<file path="config.mk">
export PLATFORM = asap7
export DESIGN_NAME = irrigation_zone_scheduler
export DESIGN_NICKNAME = d
export VERILOG_FILES = /design/src/rtl/irrigation_zone_scheduler_pkg.sv /design/src/rtl/irrigation_zone_scheduler_rr_arbiter.sv /design/src/rtl/irrigation_zone_scheduler.sv
export SDC_FILE = /design/constraint.sdc
export NUM_CORES = 1
export LEC_CHECK = 0
export BUFFER_PORTS_ARGS = -buffer_cell BUFx2_ASAP7_75t_R
export CAP_MARGIN = 15
export CORE_ASPECT_RATIO = 1.25
export CORE_MARGIN = 0.75
export CORE_UTILIZATION = 63
export CORNER = TC
export CTS_CLUSTER_SIZE = 8
export DETAILED_ROUTE_END_ITERATION = 6
export PLACE_DENSITY = 0.86
export SLEW_MARGIN = 0
export SYNTH_ARGS = -nofsm -noshare
export SYNTH_HDL_FRONTEND = slang
export SYNTH_SLANG_ARGS = --single-unit
</file>
<file path="constraint.sdc">
# times in ps, capacitances in fF
create_clock -name CLOCK_50 -period 660 [get_ports CLOCK_50]
set_input_delay 33 -clock CLOCK_50 [delete_from_list [all_inputs] [get_ports CLOCK_50]]
set_output_delay 33 -clock CLOCK_50 [all_outputs]
set_load 5 [all_outputs]
</file>
<file path="src/rtl/irrigation_zone_scheduler_pkg.sv">
// Shared types and constants for the irrigation zone scheduler.
// The state code 2'b11 is unused; the FSM treats it as a return to IDLE.
package irrigation_pkg;

    typedef enum logic [1:0] {
        IDLE  = 2'b00,
        WATER = 2'b01,
        GAP   = 2'b10
    } state_t;

    localparam int DUR_W              = 4;
    localparam int IDX_W              = 3;
    localparam int DEF_CYCLES_PER_SEC = 50000000;
    localparam int DEF_SHORT_SEC      = 3;
    localparam int DEF_LONG_SEC       = 6;
    localparam int DEF_GAP_SEC        = 1;

endpackage

</file>
<file path="src/rtl/irrigation_zone_scheduler_rr_arbiter.sv">
// Combinational round-robin arbiter: grants the first requesting zone
// at or after ptr, searching upward with wrap-around.
module rr_arbiter
    import irrigation_pkg::*;
#(
    parameter int N = 4
) (
    input  logic [N-1:0]     req,
    input  logic [IDX_W-1:0] ptr,
    output logic             grant_valid,
    output logic [IDX_W-1:0] grant_idx
);

    logic [N-1:0]     rot;
    logic [IDX_W-1:0] rot_idx [N];

    // rot[gi] is the request of the zone gi places after ptr
    generate
        for (genvar gi = 0; gi < N; gi++) begin : g_rot
            logic [IDX_W:0] sum;
            logic [N-1:0]   sel;
            assign sum         = {1'b0, ptr} + (IDX_W + 1)'(gi);
            assign rot_idx[gi] = (sum >= (IDX_W + 1)'(N)) ? IDX_W'(sum - (IDX_W + 1)'(N))
                                                          : sum[IDX_W-1:0];
            assign sel         = {{(N - 1){1'b0}}, 1'b1} << rot_idx[gi];
            assign rot[gi]     = |(req & sel);
        end
    endgenerate

    always_comb begin
        grant_valid = 1'b0;
        grant_idx   = '0;
        for (int k = N - 1; k >= 0; k--) begin
            if (rot[k]) begin
                grant_valid = 1'b1;
                grant_idx   = rot_idx[k];
            end
        end
    end

endmodule

</file>
<file path="src/rtl/irrigation_zone_scheduler.sv">
// Time-shares one pump among N_ZONES valves: latches short/long requests,
// serves them round-robin with a seconds timer and a pump rest gap.
module irrigation_zone_scheduler
    import irrigation_pkg::*;
#(
    parameter int N_ZONES        = 4,
    parameter int CYCLES_PER_SEC = DEF_CYCLES_PER_SEC,
    parameter int SHORT_SEC      = DEF_SHORT_SEC,
    parameter int LONG_SEC       = DEF_LONG_SEC,
    parameter int GAP_SEC        = DEF_GAP_SEC
) (
    input  logic               CLOCK_50,
    input  logic               reset_n,
    input  logic [N_ZONES-1:0] req_short,
    input  logic [N_ZONES-1:0] req_long,
    input  logic               abort,
    output logic [N_ZONES-1:0] valve,
    output logic               pump_on,
    output logic               busy,
    output logic [IDX_W-1:0]   active_zone,
    output logic [DUR_W-1:0]   sec_remaining,
    output logic [N_ZONES-1:0] pending
);

    localparam int               PW        = (CYCLES_PER_SEC > 1) ? $clog2(CYCLES_PER_SEC) : 1;
    localparam logic [PW-1:0]    PRESC_MAX = PW'(CYCLES_PER_SEC - 1);
    localparam logic [DUR_W-1:0] SHORT_DUR = DUR_W'(SHORT_SEC);
    localparam logic [DUR_W-1:0] LONG_DUR  = DUR_W'(LONG_SEC);
    localparam logic [DUR_W-1:0] GAP_DUR   = DUR_W'(GAP_SEC);

    state_t             state_reg;
    logic [N_ZONES-1:0] valve_reg;
    logic               pump_on_reg;
    logic [IDX_W-1:0]   active_zone_reg;
    logic [DUR_W-1:0]   sec_remaining_reg;
    logic [DUR_W-1:0]   gap_left_reg;
    logic [N_ZONES-1:0] pending_reg;
    logic [N_ZONES-1:0] pending_long_reg;
    logic [PW-1:0]      presc_reg;
    logic [IDX_W-1:0]   ptr_reg;

    logic               grant_valid;
    logic [IDX_W-1:0]   grant_idx;
    logic [N_ZONES-1:0] grant_onehot;
    logic               grant_now;
    logic               presc_wrap;
    logic [N_ZONES-1:0] pending_next;
    logic [N_ZONES-1:0] pending_long_next;

    rr_arbiter #(
        .N (N_ZONES)
    ) u_arbiter (
        .req         (pending_reg),
        .ptr         (ptr_reg),
        .grant_valid (grant_valid),
        .grant_idx   (grant_idx)
    );

    assign grant_onehot = {{(N_ZONES - 1){1'b0}}, 1'b1} << grant_idx;
    assign grant_now    = (state_reg == IDLE) && grant_valid;
    assign presc_wrap   = (presc_reg == PRESC_MAX);

    // New requests are OR-ed in after the grant clears its bit, so a zone
    // asking again while being served keeps a turn for later.
    always_comb begin
        pending_next      = pending_reg;
        pending_long_next = pending_long_reg;
        if (grant_now) begin
            pending_next      = pending_next & ~grant_onehot;
            pending_long_next = pending_long_next & ~grant_onehot;
        end
        pending_next      = pending_next | req_short | req_long;
        pending_long_next = pending_long_next | req_long;
    end

    always_ff @(posedge CLOCK_50 or negedge reset_n) begin
        if (!reset_n) begin
            state_reg         <= IDLE;
            valve_reg         <= '0;
            pump_on_reg       <= 1'b0;
            active_zone_reg   <= '0;
            sec_remaining_reg <= '0;
            gap_left_reg      <= '0;
            pending_reg       <= '0;
            pending_long_reg  <= '0;
            presc_reg         <= '0;
            ptr_reg           <= '0;
        end else if (abort) begin
            state_reg         <= IDLE;
            valve_reg         <= '0;
            pump_on_reg       <= 1'b0;
            active_zone_reg   <= '0;
            sec_remaining_reg <= '0;
            gap_left_reg      <= '0;
            pending_reg       <= '0;
            pending_long_reg  <= '0;
            presc_reg         <= '0;
        end else begin
            pending_reg      <= pending_next;
            pending_long_reg <= pending_long_next;
            case (state_reg)
                IDLE: begin
                    if (grant_valid) begin
                        state_reg         <= WATER;
                        valve_reg         <= grant_onehot;
                        pump_on_reg       <= 1'b1;
                        active_zone_reg   <= grant_idx;
                        sec_remaining_reg <= (|(pending_long_reg & grant_onehot)) ? LONG_DUR : SHORT_DUR;
                        presc_reg         <= '0;
                        ptr_reg           <= (grant_idx == IDX_W'(N_ZONES - 1)) ? '0 : grant_idx + 1'b1;
                    end
                end
                WATER: begin
                    if (presc_wrap) begin
                        presc_reg <= '0;
                        if (sec_remaining_reg == DUR_W'(1)) begin
                            state_reg         <= GAP;
                            valve_reg         <= '0;
                            pump_on_reg       <= 1'b0;
                            active_zone_reg   <= '0;
                            sec_remaining_reg <= '0;
                            gap_left_reg      <= GAP_DUR;
                        end else begin
                            sec_remaining_reg <= sec_remaining_reg - 1'b1;
                        end
                    end else begin
                        presc_reg <= presc_reg + 1'b1;
                    end
                end
                GAP: begin
                    if (presc_wrap) begin
                        presc_reg <= '0;
                        if (gap_left_reg == DUR_W'(1)) begin
                            state_reg    <= IDLE;
                            gap_left_reg <= '0;
                        end else begin
                            gap_left_reg <= gap_left_reg - 1'b1;
                        end
                    end else begin
                        presc_reg <= presc_reg + 1'b1;
                    end
                end
                default: begin
                    state_reg         <= IDLE;
                    valve_reg         <= '0;
                    pump_on_reg       <= 1'b0;
                    active_zone_reg   <= '0;
                    sec_remaining_reg <= '0;
                    gap_left_reg      <= '0;
                    presc_reg         <= '0;
                end
            endcase
        end
    end

    assign valve         = valve_reg;
    assign pump_on       = pump_on_reg;
    assign busy          = (state_reg == WATER) || (state_reg == GAP);
    assign active_zone   = active_zone_reg;
    assign sec_remaining = sec_remaining_reg;
    assign pending       = pending_reg;

endmodule
</file>
# Yosys cells after proc, flatten, opt, wreduce, memory -nomap -nowiden
# Index checks and enable logic that the tools add are counted.
dict set report op_classes {
  reduce_logical 14
  bitwise 12
  eq_ne 13
  addsub 11
  order_cmp 4
  mux 55
  n_shift 5
}
# cell count
set ops {}
lappend ops {{26-bit two-way mux} 3}
lappend ops {{4-bit two-way mux} 17}
lappend ops {{26-bit one-hot mux with 2 select lines} 1}
lappend ops {{3-bit two-way mux} 14}
lappend ops {{4-bit one-hot mux with 3 select lines} 3}
lappend ops {{4-bit bitwise AND} 7}
lappend ops {{26-bit by 1-bit adder with 26-bit output (second input constant)} 1}
lappend ops {{26-bit == test (second input constant)} 1}
lappend ops {{4-bit OR reduction} 5}
lappend ops {{1-bit by 3-bit left shift with 4-bit output (first input constant)} 5}
lappend ops {{3-bit inequality test (second input constant)} 5}
lappend ops {{4-bit by 3-bit >= comparator with 1-bit output (second input constant)} 3}
lappend ops {{2-bit two-way mux} 6}
lappend ops {{4-bit OR} 3}
lappend ops {{3-bit subtractor (second input constant)} 4}
lappend ops {{3-bit one-hot mux with 3 select lines} 1}
lappend ops {{3-bit by 2-bit adder with 4-bit output (second input constant)} 2}
lappend ops {{4-bit by 1-bit == test with 1-bit output (second input constant)} 2}
lappend ops {{1-bit two-way mux} 8}
lappend ops {{4-bit AND reduction} 2}
lappend ops {{4-bit by 1-bit subtractor with 4-bit output (second input constant)} 2}
lappend ops {{2-bit one-hot mux with 3 select lines} 1}
lappend ops {{3-bit AND reduction} 2}
lappend ops {{5-bit AND reduction} 1}
lappend ops {{14 further kinds} 15}
dict set report word_totals {
  out_inout_bits 17
  wordCells 124
  regBits 55
  inputBits 11
}

# Depth between registers and ports, before layout
# Gate-level depths: netlist of the first run.
dict set report logic_depth {
  depth_word 17
  mapped_depth 8
  ltp_nobuf 6
}

# Modules after synthesis
# Synthesis of the first run repeated with hierarchy kept, for this count alone.
dict set report hier_totals {
  cells_unflattened 363
  area_unflattened_um2 50.447
}
# mod seq_area_each_um2 area_each_um2 instances cells_each
set by_module_without_submodules {}
lappend by_module_without_submodules {irrigation_zone_scheduler 20.849 46.219 1 320}
lappend by_module_without_submodules {rr_arbiter 0.000 4.228 1 43}

# Least setup slack after synthesis of the first run
# No wires, ideal clock.
dict set report synth_path {
  kind {flip-flop to flip-flop}
  start {register presc_reg[0]}
  end {register presc_reg[22]}
  setup_slack_ps 335.1
  stages_incl_launch_ff 7
  n_path_buf 0
  arrival_time_ps 306.2
  period_less_slack_ps 324.9
  t_required_ps 641.3
  setup_time_ps 18.7
  cell_sequence {DFFASRHQNx1 OR4x1 OR2x2 OR4x1 OR4x1 XOR2x2 AND2x2}
}
dict set report synth_via {
  elab_chain_len 4
  word_cells_on_any_way 5
  classes_between {add/sub (1); eq/ne (1); mux (3)}
}
# item line
set synth_lines {}
lappend synth_lines {{start, declared} irrigation_zone_scheduler.sv:39} ;# logic [PW-1:0] presc_reg;
lappend synth_lines {{start signal, assigned} irrigation_zone_scheduler.sv:127} ;# presc_reg <= presc_reg + 1'b1;
lappend synth_lines {{start signal, assigned} irrigation_zone_scheduler.sv:140} ;# presc_reg <= presc_reg + 1'b1;
lappend synth_lines {{26-bit by 1-bit adder with 26-bit output or 26-bit == test (tied branches)} {irrigation_zone_scheduler.sv:127, irrigation_zone_scheduler.sv:140, irrigation_zone_scheduler.sv:61}}
lappend synth_lines {{26-bit two-way mux (*)} {irrigation_zone_scheduler.sv:114, irrigation_zone_scheduler.sv:131}}
lappend synth_lines {{26-bit one-hot mux with 2 select lines (*)} irrigation_zone_scheduler.sv:101} ;# case (state_reg)
lappend synth_lines {{26-bit two-way mux (*)} irrigation_zone_scheduler.sv:88} ;# end else if (abort) begin
# Every way passes the cells marked *; elsewhere a longest branch is shown, timed or not.
# A chain may end at the register's enable or synchronous reset.

# Worst setup path in the final report of the first run
dict set report layout_path {
  start {register presc_reg[12]}
  end {register state_reg[1]}
}
dict set report layout_via {
  elab_chain_len 3
  word_cells_on_any_way 4
  classes_between {eq/ne (3); reduce/logical (1)}
}
# item line
set layout_lines {}
lappend layout_lines {{26-bit == test (*)} irrigation_zone_scheduler.sv:61} ;# assign presc_wrap = (presc_reg == PRESC_MAX);
lappend layout_lines {{3-bit inequality test (no source line)} n/a}
lappend layout_lines {{5-bit AND reduction (no source line) (*)} n/a}
lappend layout_lines {{end signal, assigned} irrigation_zone_scheduler.sv:78} ;# state_reg <= IDLE;
lappend layout_lines {{end signal, assigned} irrigation_zone_scheduler.sv:89} ;# state_reg <= IDLE;
lappend layout_lines {{end signal, assigned} irrigation_zone_scheduler.sv:104} ;# state_reg <= WATER;
lappend layout_lines {{end, declared} irrigation_zone_scheduler.sv:31} ;# state_t state_reg;
# Marks and branches as above.

==> results of run 1 <==
## metrics by stage
step                      setup slack [ps]  hold WS, ps
after CTS                            257.7       0.1705
after floorplan                      335.1        11.84
after global routing                 239.3        2.776
final                                254.9        5.770
after detailed placement             266.5        57.19
after global placement               270.1        56.95
## cells in the mapped netlist, types with 8 or more instances
| library cell | n | share of area |
|---|---|---|
| NOR2x1_ASAP7_75t_R | 13 | 0.026 |
| BUFx2_ASAP7_75t_R | 8 | 0.013 |
| OA21x2_ASAP7_75t_R | 11 | 0.026 |
| OAI21x1_ASAP7_75t_R | 12 | 0.032 |
| OR4x1_ASAP7_75t_R | 12 | 0.028 |
| AND2x2_ASAP7_75t_R | 11 | 0.022 |
| DFFASRHQNx1_ASAP7_75t_R | 53 | 0.46 |
| OR3x1_ASAP7_75t_R | 19 | 0.038 |
| AND3x1_ASAP7_75t_R | 24 | 0.048 |
| NAND2x1_ASAP7_75t_R | 22 | 0.044 |
| OR2x2_ASAP7_75t_R | 15 | 0.030 |
| AO21x1_ASAP7_75t_R | 14 | 0.028 |
| INVx1_ASAP7_75t_R | 37 | 0.037 |
| AOI21x1_ASAP7_75t_R | 10 | 0.027 |
## metal layers
metal	global-route usage	vias up	wire, microns
M2	0.2134	1637	242
M4	0.02101	25	58
M1	-	1158	-
M3	0.2312	162	416
M6	0	0	0
M5	0.03450	0	24
M7	0	-	0
## kinds of logic after synthesis
group / Yosys count
AND/OR/NAND/NOR: 128
AO/OA/AOI/OAI: 64
flip-flops: 53
buffers and inverters: 49
XOR/XNOR: 8
other: 2
## worst register-to-register path: stages (launching register included)
cell and delay (ps):
DFFASRHQNx1_ASAP7_75t_R 83, OR4x1_ASAP7_75t_R 55, OR4x1_ASAP7_75t_R 42, OR3x1_ASAP7_75t_R 52
AO21x1_ASAP7_75t_R 94, OAI21x1_ASAP7_75t_R 39, OA21x2_ASAP7_75t_R 27
## worst min path at each step
stage | from | end | slack [ps] | cells after the start
floorplan | reset_n | active_zone[0] | 12 | 0
global placement | pump_on | pump_on | 57 | 1
detailed placement | active_zone[0] | active_zone[0] | 57 | 1
CTS | req_short[2] | pending[2] | 0.2 | 4
global route | req_long[3] | pending_long_reg[3] | 3 | 3
finish | req_long[3] | pending_long_reg[3] | 6 | 3
## cell type report
type	count	area, sq um	area share
multi-input cells	200	20.41	0.4070
repair buffers	40	2.916	0.05814
flip-flops and latches	53	20.09	0.4006
tie cells	54	2.362	0.04709
clock inverters	2	0.2041	0.004070
well taps	68	1.983	0.03953
clock buffers	6	0.5686	0.01134
inverters	37	1.618	0.03227
## power by group
part	switching (mW)	internal, mW
clock network	0.0314	0.0162
registers	0.0201	0.0863
logic	0.0896	0.0661
## cell usage in the layout (no fill, tap or decap), types with 2 or more instances in the layout
cell type	netlist	layout
DFFASRHQNx1_ASAP7_75t_R	53	53
TIEHIx1_ASAP7_75t_R	1	53
BUFx2_ASAP7_75t_R	8	45
INVx1_ASAP7_75t_R	37	37
AND3x1_ASAP7_75t_R	24	24
NAND2x1_ASAP7_75t_R	22	22
OR3x1_ASAP7_75t_R	19	19
OR2x2_ASAP7_75t_R	15	15
AO21x1_ASAP7_75t_R	14	14
NOR2x1_ASAP7_75t_R	13	13
OR4x1_ASAP7_75t_R	12	12
OAI21x1_ASAP7_75t_R	12	12
AND2x2_ASAP7_75t_R	11	11
OA21x2_ASAP7_75t_R	11	11
AOI21x1_ASAP7_75t_R	10	10
AND4x1_ASAP7_75t_R	5	5
XOR2x2_ASAP7_75t_R	5	5
OAI22x1_ASAP7_75t_R	4	4
OA211x2_ASAP7_75t_R	3	3
OR5x1_ASAP7_75t_R	3	3
XNOR2x2_ASAP7_75t_R	3	3
AO32x1_ASAP7_75t_R	2	2
AO221x1_ASAP7_75t_R	2	2
AO22x1_ASAP7_75t_R	2	2
OA31x2_ASAP7_75t_R	2	2
INVx5_ASAP7_75t_R	0	2
==> flow_summary_export.csv, run 1 <==
group,metric,value,unit
worst_setup_path,critical_path_class,"register to register",
clock_network,post_cts.resized_instances,0,
synthesis,synth_top_flop_cell,"DFFASRHQNx1_ASAP7_75t_R",
synthesis,synth.yosys.seq_area_share,0.4635,
grt,first_global_vias,2788,
worst_setup_path,depth_of_the_most_critical_reg_to_reg_path,6,
grt,wire_length_of_the_first_global_routing_pass,1251,microns
worst_setup_path,critical_path.endpoint_type,"register",
synthesis,synth_adder_area_share,0,
sta,setup-violations-final,0,
clock_network,cts.repair_timing.setup_buffer_count,0,
synthesis,post_synth_inst_count,304,
worst_setup_path,critPathBufInv,0,
die,rows,34,
place,globalplace.congestion,0.5724,
clock_network,clock-sinks,53,
synthesis,yosys_register_bits,53,
place,place_hpwl,547.4,microns
clock_network,cts_max_level,2,
worst_setup_path,worst_setup_path_start_kind,"register",
grt,grt_max_degree,54,
worst_setup_path,rr_startpoint,"presc_reg[12]",
place,dp_cells,438,
die,core,67.91,sq um
clock_network,insertion_delay,60,ps
sta,max_slew_margin,0.2685,
worst_setup_path,critPathMostFrequentCell,"OR4x1_ASAP7_75t_R",
worst_setup_path,cpMaxStageDelayCell,"AO21x1_ASAP7_75t_R",
worst_setup_path,worstReg2RegEnd,"state_reg[1]",
place,dp_area,48.36,sq um
synthesis,yosys_warnings,1,
clock_network,clk_transition_reported_paths,49,ps
worst_setup_path,max_stage_delay,93,ps
finish,synthToLayoutAreaGrowth,15.71,%
status,status,"finished clean",
worst_setup_path,worst_setup_path_endpoint,"state_reg[1]",
sta,skew,7.709,ps
die,dieWidth,8.919,microns
synthesis,mapped_cell_area,43.35,sq um
run,max_cap_viol_count,0,
finish,diodes,0,
clock_network,clock-root-buffer,"BUFx2_ASAP7_75t_R",
grt,gr-usage-all-layers,0.1029,
die,die_h,10.77,microns
synthesis,syn_area_per_cell,0.1426,sq um
worst_setup_path,crit_chain,"OR4x1 > OR4x1 > OR3x1 > AO21x1 > OAI21x1 > OA21x2",
finish,postLayoutCellArea,50.16,sq um
worst_setup_path,critical-path-top-delay-family,"compound AO/OA/AOI/OAI gates",
die,floorplan.io_pins,28,
worst_setup_path,critical_path_depth,6,
routing,overall_routed_net_length,741,microns
finish,utilization,0.7385,
worst_setup_path,rrSetupSlack,255,ps
synthesis,synth_comb_area_leader,"simple AND/OR/NAND/NOR gates",
sta,worst-slew-pin-transition,234.1,ps
routing,wire_per_inst,1.611,microns
finish,nNetsFinal,402,
routing,drt_drc_violations_left,0,
sta,period_minus_slack,405.1,ps
clock_network,clk_path_buf_depth,2,
synthesis,synthesized_area_fraction_occupied_by_ao_oa_aoi_and_oai_cells,0.1712,
power_and_ir_drop,total_leakage_power,31.89,nW
sta,final-hold-violation-count,0,
clock_network,postCtsHoldBufs,12,
sta,maxClockFrequency,2468,MHz
finish,max_reg_flops,26,
power_and_ir_drop,vdd_ir_drop_max,1.765,mV
worst_setup_path,worst_setup_path_startpoint,"presc_reg[12]",
synthesis,ffs_w_async_s_r_synth,1.000,
die,fp.dieArea,96.09,sq um
routing,avgViaCountPerCell,6.483,
synthesis,post_synth_and_or_nand_nor_area_fraction,0.2701,
worst_setup_path,critPathRequiredTime,704,ps
power_and_ir_drop,total_power,309.7,uW
sta,grt_setup_unrepaired,"no",
finish,stdcell_count,460,
routing,drt_iter0_drc,72,
sta,timing.final.crit_share,0.6138,
routing,antenna_left,0,
die,start_util,0.6382,
min_path,timing.hold.worst.class,"input pin to register",
sta,slew_viol_final,0,
worst_setup_path,worst-path-max-fanout,28,
clock_network,cts_buffers,5,
grt,grt_overflow_total,0,
power_and_ir_drop,pwr_density_cell,6174,nW/um^2
place,io_buffers,26,
sta,timing.setup.tns,0,ps
finish,layout-drive-gt1-share,0.2577,
worst_setup_path,worst_path_arrival_time,450,ps
synthesis,synth_xor_xnor_area_share,0.02960,
synthesis,yosys.cell_types.count,34,
finish,n_fill_cell,360,
routing,dr.pass1.iters,3,
clock_network,cts_tree,"done",
routing,via_count,2982,
Power figures use the tool's default switching activity.
==> run 2: changes to the inputs <==
- CORE_UTILIZATION: 63 -> 60
- PLACE_DENSITY: 0.86 -> 0.83
- clock period: 660 -> 400 ps (I/O delays scaled with it)
==> flow_summary_export.csv, run 2 (synthesis results as in run 1) <==
group,metric,value,unit
status,status,"finished clean",
clock_network,clock-sinks,53,
power_and_ir_drop,power.share.switching,0.4643,
routing,wire_per_inst,1.594,microns
finish,mostFrequentLayoutCell,"BUFx2_ASAP7_75t_R",
worst_setup_path,max_stage_delay,84,ps
sta,maxClockFrequency,2857,MHz
die,floorplan.io_pins,28,
power_and_ir_drop,p_switching,237.6,uW
worst_setup_path,critical_path_class,"register to register",
run,max_cap_viol_count,0,
worst_setup_path,critPathBufInv,0,
worst_setup_path,critical_path_depth,6,
clock_network,insertion_delay,62,ps
worst_setup_path,worst_setup_path_start_kind,"register",
power_and_ir_drop,total_power,511.8,uW
place,io_buffers,26,
place,place_hpwl,547.2,microns
finish,layout-drive-gt1-share,0.2850,
sta,max_slew_margin,0.2528,
routing,avgViaCountPerCell,6.541,
min_path,timing.hold.worst.class,"input pin to asynchronous set/reset pin",
finish,final_cell_mix,"BUFx2_ASAP7_75t_R (56), DFFASRHQNx1_ASAP7_75t_R (53), TIEHIx1_ASAP7_75t_R (53)",
worst_setup_path,critical-path-top-delay-family,"simple AND/OR/NAND/NOR gates",
routing,dr.pass1.iters,4,
worst_setup_path,worst_path_arrival_time,397,ps
grt,grt_overflow_total,0,
sta,timing.final.crit_share,0.8750,
clock_network,cts_buffers,5,
finish,ff_latch_area,20.09,sq um
die,core,69.40,sq um
finish,diodes,0,
sta,slew_viol_final,0,
die,fp.dieArea,100.1,sq um
worst_setup_path,cpMaxStageDelayCell,"DFFASRHQNx1_ASAP7_75t_R",
clock_network,clk_path_buf_depth,2,
sta,worst-slew-pin-transition,239.1,ps
finish,nNetsFinal,417,
finish,max_reg_flops,26,
clock_network,cts.repair_timing.setup_buffer_count,0,
clock_network,post_cts.resized_instances,0,
power_and_ir_drop,p_int,274.1,uW
sta,final-hold-violation-count,0,
worst_setup_path,crit_chain,"OR4x1 > OR2x2 > OR4x1 > OR4x1 > XOR2x2 > AND2x2",
routing,drt_iter0_drc,82,
routing,overall_routed_net_length,757,microns
grt,gr-usage-all-layers,0.09749,
worst_setup_path,critPathRequiredTime,447,ps
grt,grt_max_degree,54,
die,die_h,11.00,microns
routing,via_count,3107,
finish,n_fill_cell,378,
power_and_ir_drop,p_clk_frac,0.142,
worst_setup_path,critical_path.endpoint_type,"register",
place,globalplace.congestion,0.5549,
finish,synthToLayoutAreaGrowth,18.16,%
routing,antenna_left,0,
power_and_ir_drop,vdd_ir_drop_max,3.345,mV
sta,skew,7.887,ps
finish,multi_input_area,20.41,sq um
sta,period_minus_slack,350.0,ps
sta,timing.setup.tns,0,ps
power_and_ir_drop,seq_power_share,0.340,
clock_network,clk_transition_reported_paths,54,ps
worst_setup_path,critPathMostFrequentCell,"OR4x1_ASAP7_75t_R",
power_and_ir_drop,total_leakage_power,33.16,nW
sta,setup-violations-final,0,
worst_setup_path,worst-path-max-fanout,8,
clock_network,postCtsHoldBufs,24,
routing,drt_drc_violations_left,0,
finish,utilization,0.7380,
clock_network,clock-root-buffer,"BUFx2_ASAP7_75t_R",
sta,grt_setup_unrepaired,"no",
power_and_ir_drop,combinationalPowerShare,0.518,
worst_setup_path,depth_of_the_most_critical_reg_to_reg_path,6,
power_and_ir_drop,pwr_density_cell,9992,nW/um^2
grt,wire_length_of_the_first_global_routing_pass,1257,microns
die,start_util,0.6246,
grt,first_global_vias,2875,
clock_network,cts_max_level,2,
die,dieWidth,9.102,microns
clock_network,cts_tree,"done",
die,rows,34,
==> run 2: cell types whose count changed in the layout (fill, tap and decap cells not counted), sizes merged <==
| cell | before | now |
|---|---|---|
| BUF | 46 | 60 |
| INV | 39 | 40 |
==> run 2: worst paths after layout <==
check                                     from  slack [ps]             endpoint
max in group asynchronous              reset_n         338         presc_reg[6]
worst max-delay path              presc_reg[4]          50        presc_reg[22]
worst min-delay path                   reset_n           8      gap_left_reg[3]
worst min register to register  active_zone[0]          56       active_zone[0]
worst max register to register    presc_reg[4]          50        presc_reg[22]
min in group CLOCK_50              req_long[3]           9  pending_long_reg[3]
==> run 2: layout make-up <==
class,count,area share
tie,54,0.04611
clock inverter,3,0.006262
multi-input combinational,200,0.3985
inverter,37,0.03160
timing repair buffer,55,0.07942
sequential,53,0.3923
tap,68,0.03871
clock buffer,5,0.007116
==> run 2: metal layers <==
layer	up-vias	global-route usage	routed length [microns]
M6	0	0	0
M4	26	0.01709	64
M1	1188	-	-
M3	187	0.2113	409
M2	1706	0.2184	262
M7	-	0	0
M5	0	0.02766	20
==> run 2: through the flow <==
step | area [sq um] | worst slack [ps] | instances | hold WS [ps]
2_1_floorplan | 45.62 | 75.09 | 356 | -1.163
3_3_place_gp | 48.71 | 62.23 | 442 | 45.37
3_5_place_dp | 48.71 | 59.80 | 442 | 45.39
4_1_cts | 51.15 | 50.65 | 474 | 1.259
5_1_grt | 51.22 | 39.36 | 475 | 4.448
6_report | 51.22 | 50.01 | 475 | 7.654
==> run 2: power by group through the flow <==
stage | logic [mW] | registers [mW] | clock network [mW]
2_1_floorplan | 0.236 | 0.169 | 0
3_3_place_gp | 0.256 | 0.177 | 0
3_5_place_dp | 0.258 | 0.178 | 0
4_1_cts | 0.264 | 0.174 | 0.0738
5_1_grt | 0.277 | 0.176 | 0.0787
6_report | 0.265 | 0.174 | 0.0728
